$ cat config.mk
export PLATFORM = asap7
export DESIGN_NAME = video_line_fetcher
export DESIGN_NICKNAME = d
export VERILOG_FILES = /design/src/rtl/video_pkg.sv /design/src/rtl/video_line_fetcher.sv
export SDC_FILE = /design/constraint.sdc
export NUM_CORES = 1
export LEC_CHECK = 0
export ABC_AREA = 1
export BUFFER_PORTS_ARGS = -buffer_cell BUFx2_ASAP7_75t_R
export CORE_MARGIN = 1.5
export CORE_UTILIZATION = 35
export CORNER = WC
export CTS_BUF_LIST = BUFx8_ASAP7_75t_R
export DETAILED_ROUTE_END_ITERATION = 8
export PLACE_DENSITY_LB_ADDON = 0.25
export SYNTH_ARGS = -nofsm -noshare
export SYNTH_HDL_FRONTEND = slang
export SYNTH_SLANG_ARGS = --single-unit
$ cat constraint.sdc
# times in ps, capacitances in fF
create_clock -name clk -period 1400 [get_ports clk]
set_input_delay 140 -clock clk [delete_from_list [all_inputs] [get_ports clk]]
set_output_delay 140 -clock clk [all_outputs]
set_load 2 [all_outputs]
$ cat src/rtl/video_pkg.sv
// Shared definitions for the video output path: line-fetch FSM states,
// display mode constants used by the video controller, and a burst-length helper.
package video_pkg;

    typedef enum logic [1:0] {
        FETCH_IDLE,
        FETCH_REQ,
        FETCH_DATA
    } fetch_state_t;

    // 1024x768 mode: active area and full frame totals including blanking.
    localparam int H_ACTIVE = 1024;
    localparam int V_ACTIVE = 768;
    localparam int H_TOTAL  = 1344;
    localparam int V_TOTAL  = 806;

    // Beats to request next: whatever is left of the line, capped at one burst.
    function automatic int burst_min(input int remaining, input int burst_len);
        return (remaining < burst_len) ? remaining : burst_len;
    endfunction

endpackage

$ cat src/rtl/video_line_fetcher.sv
// Scanline prefetch scheduler: turns a line request into a sequence of
// single-outstanding burst reads and writes the returned words into one
// bank of a two-bank line buffer while the display side reads the other.
module video_line_fetcher
    import video_pkg::*;
#(
    parameter int ADDR_WIDTH = 32,
    parameter int DATA_WIDTH = 32,
    parameter int LB_WORDS   = H_ACTIVE,
    parameter int BURST_LEN  = 16
) (
    input  logic                         clk,
    input  logic                         reset,
    input  logic                         enable,
    input  logic [ADDR_WIDTH-1:0]        fb_base,
    input  logic [ADDR_WIDTH-1:0]        line_stride,
    input  logic [$clog2(LB_WORDS):0]    line_words,
    input  logic                         frame_start,
    input  logic                         line_req,
    output logic                         mem_req_valid,
    input  logic                         mem_req_ready,
    output logic [ADDR_WIDTH-1:0]        mem_req_addr,
    output logic [$clog2(BURST_LEN):0]   mem_req_len,
    input  logic                         mem_rdata_valid,
    input  logic [DATA_WIDTH-1:0]        mem_rdata,
    output logic                         lb_we,
    output logic [$clog2(LB_WORDS):0]    lb_waddr,
    output logic [DATA_WIDTH-1:0]        lb_wdata,
    output logic                         line_done,
    output logic                         line_bank,
    output logic                         busy,
    output logic                         underrun,
    input  logic                         underrun_clr
);

    localparam int IDX_W          = $clog2(LB_WORDS);
    localparam int LW_W           = IDX_W + 1;
    localparam int LEN_W          = $clog2(BURST_LEN) + 1;
    localparam int BYTES_PER_WORD = DATA_WIDTH / 8;

    fetch_state_t            state_reg, state_next;
    logic [ADDR_WIDTH-1:0]   addr_reg;
    logic [ADDR_WIDTH-1:0]   next_line_addr_reg;
    logic [LW_W-1:0]         remaining_reg;
    logic [LEN_W-1:0]        beats_left_reg;
    logic [IDX_W-1:0]        word_idx_reg;
    logic                    fill_bank_reg;
    logic                    cur_bank_reg;
    logic                    lb_we_reg;
    logic [LW_W-1:0]         lb_waddr_reg;
    logic [DATA_WIDTH-1:0]   lb_wdata_reg;
    logic                    line_done_reg;
    logic                    line_bank_reg;
    logic                    underrun_reg;

    logic                    accept;
    logic                    zero_line;
    logic                    handshake;
    logic                    beat;
    logic                    last_beat;
    logic [LW_W-1:0]         words_clamped;
    logic [LEN_W-1:0]        req_len;
    logic [ADDR_WIDTH-1:0]   line_base;
    logic                    bank_sel;

    // A frame start in the same cycle as a line request takes effect first.
    assign words_clamped = (line_words > LW_W'(LB_WORDS)) ? LW_W'(LB_WORDS) : line_words;
    assign req_len       = LEN_W'(burst_min(int'(remaining_reg), BURST_LEN));
    assign line_base     = frame_start ? fb_base : next_line_addr_reg;
    assign bank_sel      = frame_start ? 1'b0 : fill_bank_reg;

    assign busy          = (state_reg != FETCH_IDLE);
    assign mem_req_valid = (state_reg == FETCH_REQ);
    assign mem_req_addr  = addr_reg;
    assign mem_req_len   = req_len;
    assign lb_we         = lb_we_reg;
    assign lb_waddr      = lb_waddr_reg;
    assign lb_wdata      = lb_wdata_reg;
    assign line_done     = line_done_reg;
    assign line_bank     = line_bank_reg;
    assign underrun      = underrun_reg;

    // FSM state register.
    always_ff @(posedge clk) begin
        if (reset) begin
            state_reg <= FETCH_IDLE;
        end else begin
            state_reg <= state_next;
        end
    end

    // Next-state logic and per-cycle event strobes for the datapath.
    always_comb begin
        state_next = state_reg;
        accept     = 1'b0;
        zero_line  = 1'b0;
        handshake  = 1'b0;
        beat       = 1'b0;
        last_beat  = 1'b0;
        case (state_reg)
            FETCH_IDLE: begin
                if (line_req && enable) begin
                    accept = 1'b1;
                    if (words_clamped == '0) begin
                        zero_line = 1'b1;
                    end else begin
                        state_next = FETCH_REQ;
                    end
                end
            end
            FETCH_REQ: begin
                if (mem_req_ready) begin
                    handshake  = 1'b1;
                    state_next = FETCH_DATA;
                end
            end
            FETCH_DATA: begin
                if (mem_rdata_valid) begin
                    beat = 1'b1;
                    if (beats_left_reg == LEN_W'(1)) begin
                        last_beat  = 1'b1;
                        state_next = (remaining_reg != '0) ? FETCH_REQ : FETCH_IDLE;
                    end
                end
            end
            default: state_next = FETCH_IDLE;
        endcase
    end

    // Address, counters, bank bookkeeping and registered line-buffer/status outputs.
    always_ff @(posedge clk) begin
        if (reset) begin
            addr_reg           <= '0;
            next_line_addr_reg <= '0;
            remaining_reg      <= '0;
            beats_left_reg     <= '0;
            word_idx_reg       <= '0;
            fill_bank_reg      <= 1'b0;
            cur_bank_reg       <= 1'b0;
            lb_we_reg          <= 1'b0;
            lb_waddr_reg       <= '0;
            lb_wdata_reg       <= '0;
            line_done_reg      <= 1'b0;
            line_bank_reg      <= 1'b0;
            underrun_reg       <= 1'b0;
        end else begin
            lb_we_reg     <= 1'b0;
            line_done_reg <= 1'b0;

            // Every request, accepted or dropped, advances the line pointer so
            // later lines stay aligned with the display.
            if (line_req && (busy || enable)) begin
                next_line_addr_reg <= line_base + line_stride;
            end else if (frame_start) begin
                next_line_addr_reg <= fb_base;
            end

            // The bank is claimed when the line is accepted, so a frame start
            // during a fetch redirects only the next line.
            if (accept) begin
                fill_bank_reg <= ~bank_sel;
                cur_bank_reg  <= bank_sel;
                addr_reg      <= line_base;
                remaining_reg <= words_clamped;
                word_idx_reg  <= '0;
            end else if (frame_start) begin
                fill_bank_reg <= 1'b0;
            end

            // The request address is only observed in REQ, so advance it at the handshake.
            if (handshake) begin
                beats_left_reg <= req_len;
                remaining_reg  <= remaining_reg - LW_W'(req_len);
                addr_reg       <= addr_reg + ADDR_WIDTH'(int'(req_len) * BYTES_PER_WORD);
            end else if (beat) begin
                beats_left_reg <= beats_left_reg - LEN_W'(1);
            end

            if (beat) begin
                lb_we_reg    <= 1'b1;
                lb_waddr_reg <= {cur_bank_reg, word_idx_reg};
                lb_wdata_reg <= mem_rdata;
                word_idx_reg <= word_idx_reg + IDX_W'(1);
            end

            if (zero_line) begin
                line_done_reg <= 1'b1;
                line_bank_reg <= bank_sel;
            end else if (last_beat && (remaining_reg == '0)) begin
                line_done_reg <= 1'b1;
                line_bank_reg <= cur_bank_reg;
            end

            if (line_req && busy) begin
                underrun_reg <= 1'b1;
            end else if (underrun_clr) begin
                underrun_reg <= 1'b0;
            end
        end
    end

endmodule
* Word level (Yosys, flattened, before mapping) *
Index checks and enable logic that the tools add are counted.

word-level totals
  flip-flop bits (word level) = 141
  input port bits = 115
  output and inout bits = 86
  word-level logic and storage cells = 86

operators by class
  add/subtract/negate cells = 5
  magnitude comparators = 2
  equality and inequality tests = 8
  mux-type cells = 40
  bitwise operators = 1
  reductions and logical operators = 16

operators with widths
  kind                                                          number
  2-to-1 mux 32 bit                                             4
  2-to-1 mux 11 bit                                             3
  adder 32 bit                                                  1
  adder 32 x 7 -> 32 bit                                        1
  zero test 11 bit                                              2
  2-to-1 mux 1 bit                                              22
  2-to-1 mux 10 bit                                             2
  2-to-1 mux 5 bit                                              3
  nonzero test 2 bit                                            6
  > comparator 11 bit (second input constant)                   1
  less-than comparator 11 x 5 -> 1 bit (second input constant)  1
  nonzero test 11 bit                                           1
  subtractor 11 x 5 -> 11 bit                                   1
  adder 10 x 1 -> 10 bit (second input constant)                1
  2-to-1 mux 2 bit                                              5
  != test 2 bit (second input constant)                         4
  one-hot mux 2 bit (3 select lines)                            1
  equality test 5 x 1 -> 1 bit (second input constant)          1
  AND reduction 5 bit                                           1
  subtractor 5 x 1 -> 5 bit (second input constant)             1
  logical AND 1 bit                                             4
  equality test 2 x 1 -> 1 bit (second input constant)          1
  equality test 2 bit (second input constant)                   1
  zero test 2 bit                                               1
  3 further kinds                                               3

* Depth between registers and ports, before layout *
Gate-level depths: netlist of the first run.

  word-level depth = 7
  gate-level depth with buffers = 16
  gate-level depth less buffers = 15

* Worst setup path after synthesis of the first run *
OpenSTA, ideal clock, no wires.

  path type = input to register
  from = in frame_start
  to = reg next_line_addr_reg[22]
  setup time = 30.0 ps
  data arrival time = 568.3 ps
  required time = 1370.0 ps
  slack = 801.7 ps
  cell stages on the path = 13
  buffers on the path = 2
  cell sequence = BUFx12f BUFx6f NAND2x1 OAI21x1 INVx1 FAx1 NAND2x1 AOI21x1 AO21x2 AOI21x1 OAI21x1 OR2x2 AOI21x1

between the ends
  word-level cells in the longest chain between the ends = 3

RTL lines
  item                    RTL line                   source
  start: declaration      video_line_fetcher.sv:18   input logic frame_start,
  2-to-1 mux 32 bit (*)   n/a
  adder 32 bit            video_line_fetcher.sv:153  next_line_addr_reg <= line_base + line_stride;
  2-to-1 mux 32 bit (*)   video_line_fetcher.sv:152  if (line_req && (busy || enable)) begin
  end signal: assignment  video_line_fetcher.sv:153
  end signal: assignment  video_line_fetcher.sv:155  next_line_addr_reg <= fb_base;
  end: declaration        video_line_fetcher.sv:43   logic [ADDR_WIDTH-1:0] next_line_addr_reg;

Every way passes the cells marked *; elsewhere a longest branch is shown, timed or not.
A chain may end at the register's enable or synchronous reset.

* Worst setup path after layout of the first run *
  from = in frame_start
  to = reg next_line_addr_reg[18]

The elaborated chain is that of the path after synthesis.

==> results of run 1 <==
-- power by group --
group          leakage [nW]  internal [mW]  total, mW  switching [mW]
logic                  1700         0.0491      0.123          0.0721
clock network          80.7         0.0394     0.0802          0.0407
registers               371          0.107      0.113         0.00529
total                  2150          0.196      0.316           0.118
-- worst paths after layout --
kind	end
worst max-delay path	next_line_addr_reg[18]$_SDFF_PP0_
worst min register to register	lb_waddr[10]$_SDFFE_PP0P_
worst min-delay path	lb_wdata[13]$_SDFFE_PP0P_
worst max register to register	mem_req_addr[2]$_SDFFE_PP0P_
-- cells by family after synthesis --
logic type / after synthesis
flops: 141
buf+inv: 269
simple gates: 400
compound gates: 475
fa+ha+maj: 7
xor+xnor: 46
-- layer usage --
metal	routed length (um)	share of wire, %	vias up	global-route usage [%]
M1	-	-	4719	-
M2	1710	41	6525	19.5
M3	1920	46	575	16.4
M4	379	9.1	97	3.28
M5	138	3.3	0	2.19
M6	0	0	0	0
M7	0	0	-	0
-- cell type report --
type | instances | share of cell area [%]
repair buffers | 210 | 8.79
multi-input cells | 928 | 57.3
flip-flops and latches | 141 | 23.5
clock buffers | 19 | 1.90
inverters | 207 | 5.30
clock inverters | 12 | 0.625
well taps | 154 | 2.57
-- critical path, delay by kind of cell --
kind,cells,cell delay [ps]
and+or+nand+nor,4,152
AOI/OAI and AO/OA,6,239
buffers and inverters,2,241
adders and majority gates,1,40
-- per-stage QoR --
| step | cells | power, mW | util, % | worst slack [ps] | hold WS [ps] |
|---|---|---|---|---|---|
| floorplan | 1338 | 0.217 | - | 802 | 75.6 |
| CTS | 1671 | 0.318 | 39.9 | 642 | 74.9 |
| detailed placement | 1640 | 0.239 | 38.9 | 540 | 79.7 |
| finish | 1671 | 0.316 | 39.9 | 615 | 77.9 |
| global route | 1671 | 0.327 | 39.9 | 592 | 69.6 |
| global placement | 1640 | 0.239 | 38.9 | 544 | 78.2 |
-- cell usage in the layout, fill, tap and decap left out, drive strengths merged --
cell | synthesis | routed
BUF | 62 | 229
INV | 207 | 219
DFFHQN | 141 | 141
NAND2 | 129 | 129
OA21 | 128 | 128
AOI21 | 124 | 124
OAI21 | 110 | 110
NOR2 | 109 | 109
AND2 | 72 | 72
AO21 | 69 | 69
XOR2 | 32 | 32
AND3 | 30 | 30
NAND3 | 18 | 18
AO32 | 16 | 16
OR3 | 16 | 16
AOI22 | 14 | 14
XNOR2 | 14 | 14
OA211 | 9 | 9
OR2 | 9 | 9
AND5 | 6 | 6
MAJ | 5 | 5
AND4 | 4 | 4
NOR3 | 3 | 3
OR5 | 3 | 3
OAI22 | 2 | 2
FA | 2 | 2
AOI211 | 1 | 1
AOI221 | 1 | 1
OA22 | 1 | 1
OR4 | 1 | 1
==> out/metrics.yaml, run 1 <==
synth_compound_area_share_pct: 33.5
ys_seq_elements: 141
async_flop_share_pct: 0
placementRows: 77
slew_viol_final: 0
synth-xor-area-share_pct: 4.79
crit_slowest_cell: "BUFx2"
path_cells: "BUFx4, BUFx2, NOR2x1, AO21x1, NAND2x2, FAx1, NAND2x1, AOI21x1, AO21x2, AOI21x1, OAI21x1, OR2x2, AOI21x1"
yosys.area.top_type: "DFFHQNx1"
ctsLongestPathBuffers: 2
powerDensity_nw_per_um2: 1810
final.fill_count: 2311
finClkSkew_ps: 7.83
hold_violations: 0
yosysWarnings: 1
startpoint: "frame_start"
rr_startpoint: "state_reg[0]$_SDFFE_PP0P_"
ctsResizeCount: 0
r2r_slack_ps: 678
slowest_delay_ps: 154
crit_type: "in2reg"
arrival_ps: 854
seqCellArea_um2: 41.1
netlist_instances: 1338
worstRegToRegCells: 9
rsz0062_at_grt: "false"
grt_usage_pct: 8.47
synthFlopType: "DFFHQNx1"
tightest_slew_ps: 261
die_area_um2: 581
drtIter0Drc: 170
yosys.cell_types.count: 41
timing.setup.tns_ps: 0
core_area_um2: 438
place.detailed.hpwl_um: 3290
cts_made_buffers: 17
cts_root_buffer: "BUFx8"
vias_per_cell: 7.13
synth_top_area_share_pct: 26.4
start_util_pct: 35.6
hp-class: "in2reg"
num_io_pins: 201
wl_um: 4150
clk_latency_ps: 97
globalplace.congestion: 0.564
post-route-min-period_ps: 785
diodes: 0
place_area_um2: 170
maxSlewHeadroom_pct: 18.5
area_growth_pct: 12.1
hp-start: "mem_rdata[13]"
finalCritPeriodShare_pct: 56.1
clkSlewWorstSetupHoldPaths_ps: 26
drc: 0
leakage_nw: 2150
synth_comb_area_leader: "compound AO/OA/AOI/OAI gates"
grt_max_degree: 80
antenna_left: 0
cp-start-kind: "input port"
ys_seq_area_share_pct: 26.4
multi_input_area_um2: 100
fin_area_um2: 175
post_synth.cell_area_avg_um2: 0.117
worstSetupEndpointType: "flop"
postCtsSetupBuffers: 0
drtPass1Iterations: 2
cts_max_level: 4
cts_tree: "done"
crit_top_cell: "AOI21x1"
outcome: "complete, no violations"
io_buffers: 200
drive_above_1_share_pct: 36.8
crit_path_max_fanout: 39
die_h_um: 24.1
drv_cap: 0
synth_fa_ha_area_share_pct: 0.682
worstPathRequired_ps: 1469
wl_per_cell_um: 2.48
vias: 11900
fp.dieW_um: 24.1
grt_pass1_wl_um: 6210
synth.net_count: 1455
hold_depth: 2
ir_drop_v: 0.000955
synthTopCellsByArea: "DFFHQNx1, AOI21x1, OA21x2"
grt_pass1_vias: 10800
grt_overflow_total: 0
max_freq_mhz: 1270
clock-sinks: 141
synth_area_um2: 156
finalSetupViolations: 0
yosysMostFrequentCell: "INVx1"
ctsHoldBuffers: 0
synthTopCellsByCount: "INVx1, DFFHQNx1, OA21x2"
nets: 1622
synth_simple_gate_area_share_pct: 25.3
Power figures use the tool's default switching activity.
==> run 2, diff against run 1 <==
==> constraint.sdc (replaced) <==
# times in ps, capacitances in fF
create_clock -name clk -period 660 [get_ports clk]
set_input_delay 66 -clock clk [delete_from_list [all_inputs] [get_ports clk]]
set_output_delay 66 -clock clk [all_outputs]
set_load 2 [all_outputs]
==> out/metrics.yaml, run 2 (same netlist as run 1, synthesis figures left out) <==
fp.dieW_um: 24.1  # unchanged
maxSlewHeadroom_pct: 23.6  # was 18.5%
cts_max_level: 4  # unchanged
drv_cap: 0  # unchanged
setup_ws_ps: 66.0  # was 615 ps
worstSetupEndpointType: "flop"  # unchanged
worstRegToRegCells: 11  # was 9
vias_per_cell: 7.24  # was 7.13
timing.setup.tns_ps: 0  # unchanged
hp-start: "mem_rdata[27]"  # was mem_rdata[13]
vias: 12300  # was 11.9k
layout_commonest_cell: "BUFx2"  # unchanged
dp_cells: 1652  # was 1640
postCtsSetupBuffers: 0  # unchanged
tightest_slew_ps: 244  # was 261 ps
clkSlewWorstSetupHoldPaths_ps: 26  # about the same
die_h_um: 24.1  # unchanged
crit_type: "reg2reg"  # was in2reg
outcome: "complete, no violations"  # unchanged
drtIter0Drc: 178  # was 170
cp-start-kind: "flop"  # was input port
crit_path_max_fanout: 6  # was 39
hold_violations: 0  # unchanged
powerDensity_nw_per_um2: 3790  # was 1810 nW/um2
num_io_pins: 201  # unchanged
slew_viol_final: 0  # unchanged
nets: 1652  # was 1622
clk_latency_ps: 96  # was 97 ps
wl_per_cell_um: 2.48  # about the same
r2r_end: "mem_req_addr[24]$_SDFFE_PP0P_"  # was mem_req_addr[2]$_SDFFE_PP0P_
clock-sinks: 141  # unchanged
arrival_ps: 661  # was 854 ps
cts_made_buffers: 17  # unchanged
grt_usage_pct: 8.63  # was 8.47%
post-route-min-period_ps: 594
hold_depth: 2  # unchanged
max_freq_mhz: 1680
ctsResizeCount: 0  # unchanged
core_area_um2: 438  # unchanged
rr_startpoint: "remaining_reg[8]$_SDFFE_PP0P_"  # was state_reg[0]$_SDFFE_PP0P_
io_buffers: 200  # unchanged
rsz0062_at_grt: "false"  # unchanged
finalCritPeriodShare_pct: 90.0
cts_root_buffer: "BUFx8"  # unchanged
area_growth_pct: 13.9  # was 12.1%
drc: 0  # unchanged
most-common-layout-cells: "BUFx2, INVx1, DFFHQNx1"  # unchanged
placementRows: 77  # unchanged
worstPathRequired_ps: 727  # was 1469 ps
drive_above_1_share_pct: 38.0  # was 36.8%
grt_pass1_wl_um: 6310  # was 6210 um
cts_tree: "done"  # unchanged
instances_no_fill: 1702  # was 1671
diodes: 0  # unchanged
place.detailed.hpwl_um: 3390  # was 3290 um
drtPass1Iterations: 4  # was 2
wl_um: 4230  # was 4150 um
antenna_left: 0  # unchanged
grt_pass1_vias: 10900  # was 10.8k
grt_max_degree: 50  # was 80
grt_overflow_total: 0  # unchanged
ctsHoldBuffers: 0  # unchanged
r2r_slack_ps: 66  # was 678 ps
die_area_um2: 581  # unchanged
dp_slack_ps: 44.5  # was 540 ps
ir_drop_v: 0.00187  # was 0.000955 V
ctsLongestPathBuffers: 2  # unchanged
hold_end: "lb_wdata[27]$_SDFFE_PP0P_"  # was lb_wdata[13]$_SDFFE_PP0P_
globalplace.congestion: 0.585  # was 0.564
final_util_pct: 40.6  # was 39.9%
start_util_pct: 35.6  # unchanged
hp-class: "in2reg"  # unchanged
finalSetupViolations: 0  # unchanged
finClkSkew_ps: 7.44  # was 7.83 ps
leakage_nw: 2190  # was 2150 nW
## run 2: area by class of cell
cell class,count,area [um2]
inverters,207,9.27
well taps,154,4.49
fillers,2296,260
repair buffers,240,17.8
clock inverters,12,1.27
multi-input cells,928,100
clock buffers,20,3.50
flip-flops and latches,141,41.1
## run 2: worst max path at each step
stage                     slack (ps)  cells after the start                                 to                           from
after floorplan                  117                     11      mem_req_addr[24]$_SDFFE_PP0P_  remaining_reg[8]$_SDFFE_PP0P_
after global placement            48                     13  next_line_addr_reg[22]$_SDFF_PP0_                    frame_start
after detailed placement          45                     13  next_line_addr_reg[22]$_SDFF_PP0_                    frame_start
after CTS                         66                     11      mem_req_addr[24]$_SDFFE_PP0P_  remaining_reg[8]$_SDFFE_PP0P_
after global routing              41                     11      mem_req_addr[24]$_SDFFE_PP0P_  remaining_reg[8]$_SDFFE_PP0P_
final                             66                     11      mem_req_addr[24]$_SDFFE_PP0P_  remaining_reg[8]$_SDFFE_PP0P_
## run 2: routing by layer
metal | global-route usage, % | vias up | wire (um)
M1 | - | 4783 | -
M2 | 19.8 | 6764 | 1680
M3 | 16.8 | 677 | 1990
M4 | 3.46 | 106 | 430
M5 | 2.14 | 0 | 126
M6 | 0 | 0 | 0
M7 | 0 | - | 0
## run 2: where the power goes
part / switching, mW / internal (mW) / leakage, nW
logic: 0.154 / 0.106 / 1740
clock network: 0.0849 / 0.0874 / 83.1
registers: 0.0110 / 0.227 / 371
## run 2: per-stage QoR
stage          power (mW)  hold WS (ps)  cell area [um2]
2_1_floorplan       0.458          75.6              156
3_3_place_gp        0.507          78.1              172
3_5_place_dp        0.507          80.7              172
4_1_cts             0.676          1.26              176
5_1_grt             0.698         0.117              178
6_report            0.673          5.96              178
## run 2: critical path, cell delays in order, from the launching register on
cell and delay [ps]:
DFFHQNx1 107, NAND2x2 41, NOR2x2 40, NAND3x1 58, NOR2x1 44, FAx1 54
INVx1 46, NAND3x1 48, AOI21x1 31, XOR2x2 57, OAI21x1 16, AOI21x1 20
==> run 3, diff against run 2 <==
--- a/config.mk
+++ b/config.mk
@@ -5,7 +5,6 @@
 export SDC_FILE = /design/constraint.sdc
 export NUM_CORES = 1
 export LEC_CHECK = 0
-export ABC_AREA = 1
 export BUFFER_PORTS_ARGS = -buffer_cell BUFx2_ASAP7_75t_R
 export CORE_MARGIN = 1.5
 export CORE_UTILIZATION = 35
==> out/metrics.yaml, run 3 <==
grt_overflow_total: 0  # unchanged
hold_violations: 0  # unchanged
drc: 0  # unchanged
max_freq_mhz: 1530  # was 1680 MHz
synth_area_um2: 152  # was 156 um2
r2r_end: "mem_req_addr[24]$_SDFFE_PP0P_"  # unchanged
final.fill_count: 2310  # was 2296
cts_root_buffer: "BUFx8"  # unchanged
synth_top_area_share_pct: 27.1  # was 26.4%
yosysMostFrequentCell: "DFFHQNx1"  # was INVx1
hp-class: "in2reg"  # unchanged
vias: 12800  # was 12.3k
drv_cap: 0  # unchanged
grt_usage_pct: 8.71  # was 8.63%
final_util_pct: 41.7  # was 40.6%
cts_made_buffers: 17  # unchanged
async_flop_share_pct: 0  # unchanged
grt_pass1_vias: 11600  # was 10.9k
worstRegToRegCells: 16  # was 11
outcome: "complete, no violations"  # unchanged
clk_latency_ps: 95  # was 96 ps
place_area_um2: 173  # was 172 um2
arrival_ps: 741  # was 661 ps
cts_tree: "done"  # unchanged
netlist_instances: 1307  # was 1338
post-route-min-period_ps: 654  # was 594 ps
post_synth.cell_area_avg_um2: 0.116  # was 0.117 um2
ctsLongestPathBuffers: 2  # unchanged
clkSlewWorstSetupHoldPaths_ps: 27  # was 26 ps
num_io_pins: 201  # unchanged
antenna_left: 0  # unchanged
seqCellArea_um2: 41.1  # unchanged
rr_startpoint: "remaining_reg[4]$_SDFFE_PP0P_"  # was remaining_reg[8]$_SDFFE_PP0P_
crit_path_max_fanout: 3  # was 6
maxSlewHeadroom_pct: 29.0  # was 23.6%
multi_input_area_um2: 96.4  # was 100 um2
rsz0062_at_grt: "true"  # was false
slew_viol_final: 0  # unchanged
layout_commonest_cell: "BUFx2"  # unchanged
crit_top_cell: "AND2x4"
crit_slowest_cell: "DFFHQNx1"  # unchanged
powerDensity_nw_per_um2: 3290  # was 3790 nW/um2
synthFlopType: "DFFHQNx1"  # unchanged
vias_per_cell: 7.47  # was 7.24
ir_drop_v: 0.00137  # was 0.00187 V
cp_top_family: "simple AND/OR/NAND/NOR gates"  # unchanged
leakage_nw: 2350  # was 2190 nW
synthTopCellsByArea: "DFFHQNx1, OA211x2, OA21x2"  # was DFFHQNx1, AOI21x1, OA21x2
drtIter0Drc: 297  # was 178
yosys.cell_types.count: 46  # was 41
most-common-layout-cells: "BUFx2, DFFHQNx1, INVx1"  # was BUFx2, INVx1, DFFHQNx1
finalSetupViolations: 0  # unchanged
cp-start-kind: "flop"  # unchanged
place.detailed.hpwl_um: 3220  # was 3390 um
placementRows: 76  # was 77
clock-sinks: 141  # unchanged
core_area_um2: 427  # was 438 um2
crit_type: "reg2reg"  # unchanged
die_h_um: 23.8  # was 24.1 um
start_util_pct: 35.6  # about the same
synthTopCellsByCount: "DFFHQNx1, INVx1, BUFx2"  # was INVx1, DFFHQNx1, OA21x2
fp.dieW_um: 23.8  # was 24.1 um
r2r_slack_ps: 6  # was 66 ps
finalCritPeriodShare_pct: 99.1  # was 90.0%
fin_area_um2: 178  # about the same
hp-start: "reset"  # was mem_rdata[27]
ys_seq_elements: 141  # unchanged
nets: 1667  # was 1652
critPathBufInv: 2  # was 1
drtPass1Iterations: 4  # unchanged
yosys.area.top_type: "DFFHQNx1"  # unchanged
synth.net_count: 1424  # was 1455
grt_max_degree: 69  # was 50
die_area_um2: 568  # was 581 um2
hold_depth: 2  # unchanged
tightest_slew_ps: 227  # was 244 ps
yosysWarnings: 1  # unchanged
cts_max_level: 4  # unchanged
slowest_delay_ps: 82  # was 107 ps
grt_pass1_wl_um: 6260  # was 6310 um
wl_per_cell_um: 2.42  # was 2.48 um
globalplace.congestion: 0.572  # was 0.585
path_cells: "AND4x1, AND2x4, INVx6, NOR2x2, AND2x4, FAx1, OR2x2, MAJx2, OAI22x1, MAJx2, AND2x4, AND4x2, BUFx3, OA21x2, NOR2x1, OA21x2"  # was NAND2x2, NOR2x2, NAND3x1, NOR2x1, FAx1, INVx1, NAND3x1, AOI21x1, XOR2x2, OAI21x1, AOI21x1
worstPathRequired_ps: 746  # was 727 ps
diodes: 0  # unchanged
wl_um: 4150  # was 4230 um
io_buffers: 200  # unchanged
finClkSkew_ps: 7.79  # was 7.44 ps
worstSetupEndpointType: "flop"  # unchanged
ys_seq_area_share_pct: 27.1  # was 26.4%
drive_above_1_share_pct: 50.4  # was 38.0%
hold_end: "word_idx_reg[1]$_SDFFE_PP0P_"  # was lb_wdata[27]$_SDFFE_PP0P_
area_growth_pct: 16.9  # was 13.9%
==> run 3: worst max path at each step <==
| stage | startpoint | endpoint | slack, ps | cells after the start |
|---|---|---|---|---|
| final | remaining_reg[4]$_SDFFE_PP0P_ | mem_req_addr[24]$_SDFFE_PP0P_ | 6 | 16 |
| after global routing | remaining_reg[5]$_SDFFE_PP0P_ | mem_req_addr[16]$_SDFFE_PP0P_ | -18 | 16 |
| after CTS | remaining_reg[4]$_SDFFE_PP0P_ | mem_req_addr[24]$_SDFFE_PP0P_ | 3 | 17 |
| after detailed placement | frame_start | next_line_addr_reg[29]$_SDFF_PP0_ | -25 | 14 |
| after global placement | frame_start | next_line_addr_reg[29]$_SDFF_PP0_ | -15 | 14 |
| after floorplan | remaining_reg[4]$_SDFFE_PP0P_ | mem_req_addr[28]$_SDFFE_PP0P_ | -81 | 16 |
==> run 3: metal layers <==
layer  vias to the layer above  GRT usage (%)  wire length, um
M1                        4991              -                -
M2                        6939           20.2             1660
M3                         724           16.9             1910
M4                         158           2.36              360
M5                           0           3.07              216
M6                           0              0                0
M7                           -              0                0
==> run 3: cell type report <==
type,count,share of cell area [%]
multi-input combinational,918,54.3
sequential,141,23.1
timing repair buffer,338,14.3
inverter,134,3.37
tap,152,2.49
clock buffer,18,1.77
clock inverter,14,0.665
==> run 3: per-stage QoR <==
step / setup TNS (ps) / total power [mW] / hold slack [ps] / cells / setup slack (ps)
final: 0 / 0.584 / 22.6 / 1715 / 5.63
after global routing: -58.1 / 0.604 / 20.0 / 1715 / -18.2
after CTS: 0 / 0.588 / 20.0 / 1712 / 2.92
after detailed placement: -111 / 0.426 / 102 / 1680 / -25.0
after global placement: -49.9 / 0.425 / 101 / 1680 / -15.2
after floorplan: -262 / 0.376 / 94.9 / 1307 / -81.3
==> run 3: cells by family after synthesis <==
group	share of synthesized area [%]
adders and majority gates	2.86
AOI/OAI and AO/OA	27.9
DFF	27.1
and+or+nand+nor	28.5
xor gates and xnor gates	3.91
buffers and inverters	9.77
==> run 3: power breakdown <==
group / internal, mW / total, mW / switching, mW
registers: 0.216 / 0.223 / 0.00694
clock network: 0.0802 / 0.165 / 0.0846
logic: 0.0988 / 0.196 / 0.0954
==> run 3: worst reg2reg max path: stages (launching register included) <==
cell and delay (ps):
DFFHQNx1 82, AND4x1 57, AND2x4 38, INVx6 14
NOR2x2 15, AND2x4 31, FAx1 35, OR2x2 46
MAJx2 44, OAI22x1 29, MAJx2 51, AND2x4 32
AND4x2 58, BUFx3 31, OA21x2 31, NOR2x1 15
OA21x2 39
==> run 3: what timing repair did <==
item	4_1_cts	5_1_grt
setup endpoints to repair	3	7
hold buffers	0	0
pin swaps	1	12
resized for setup	1	5
setup buffers	0	3
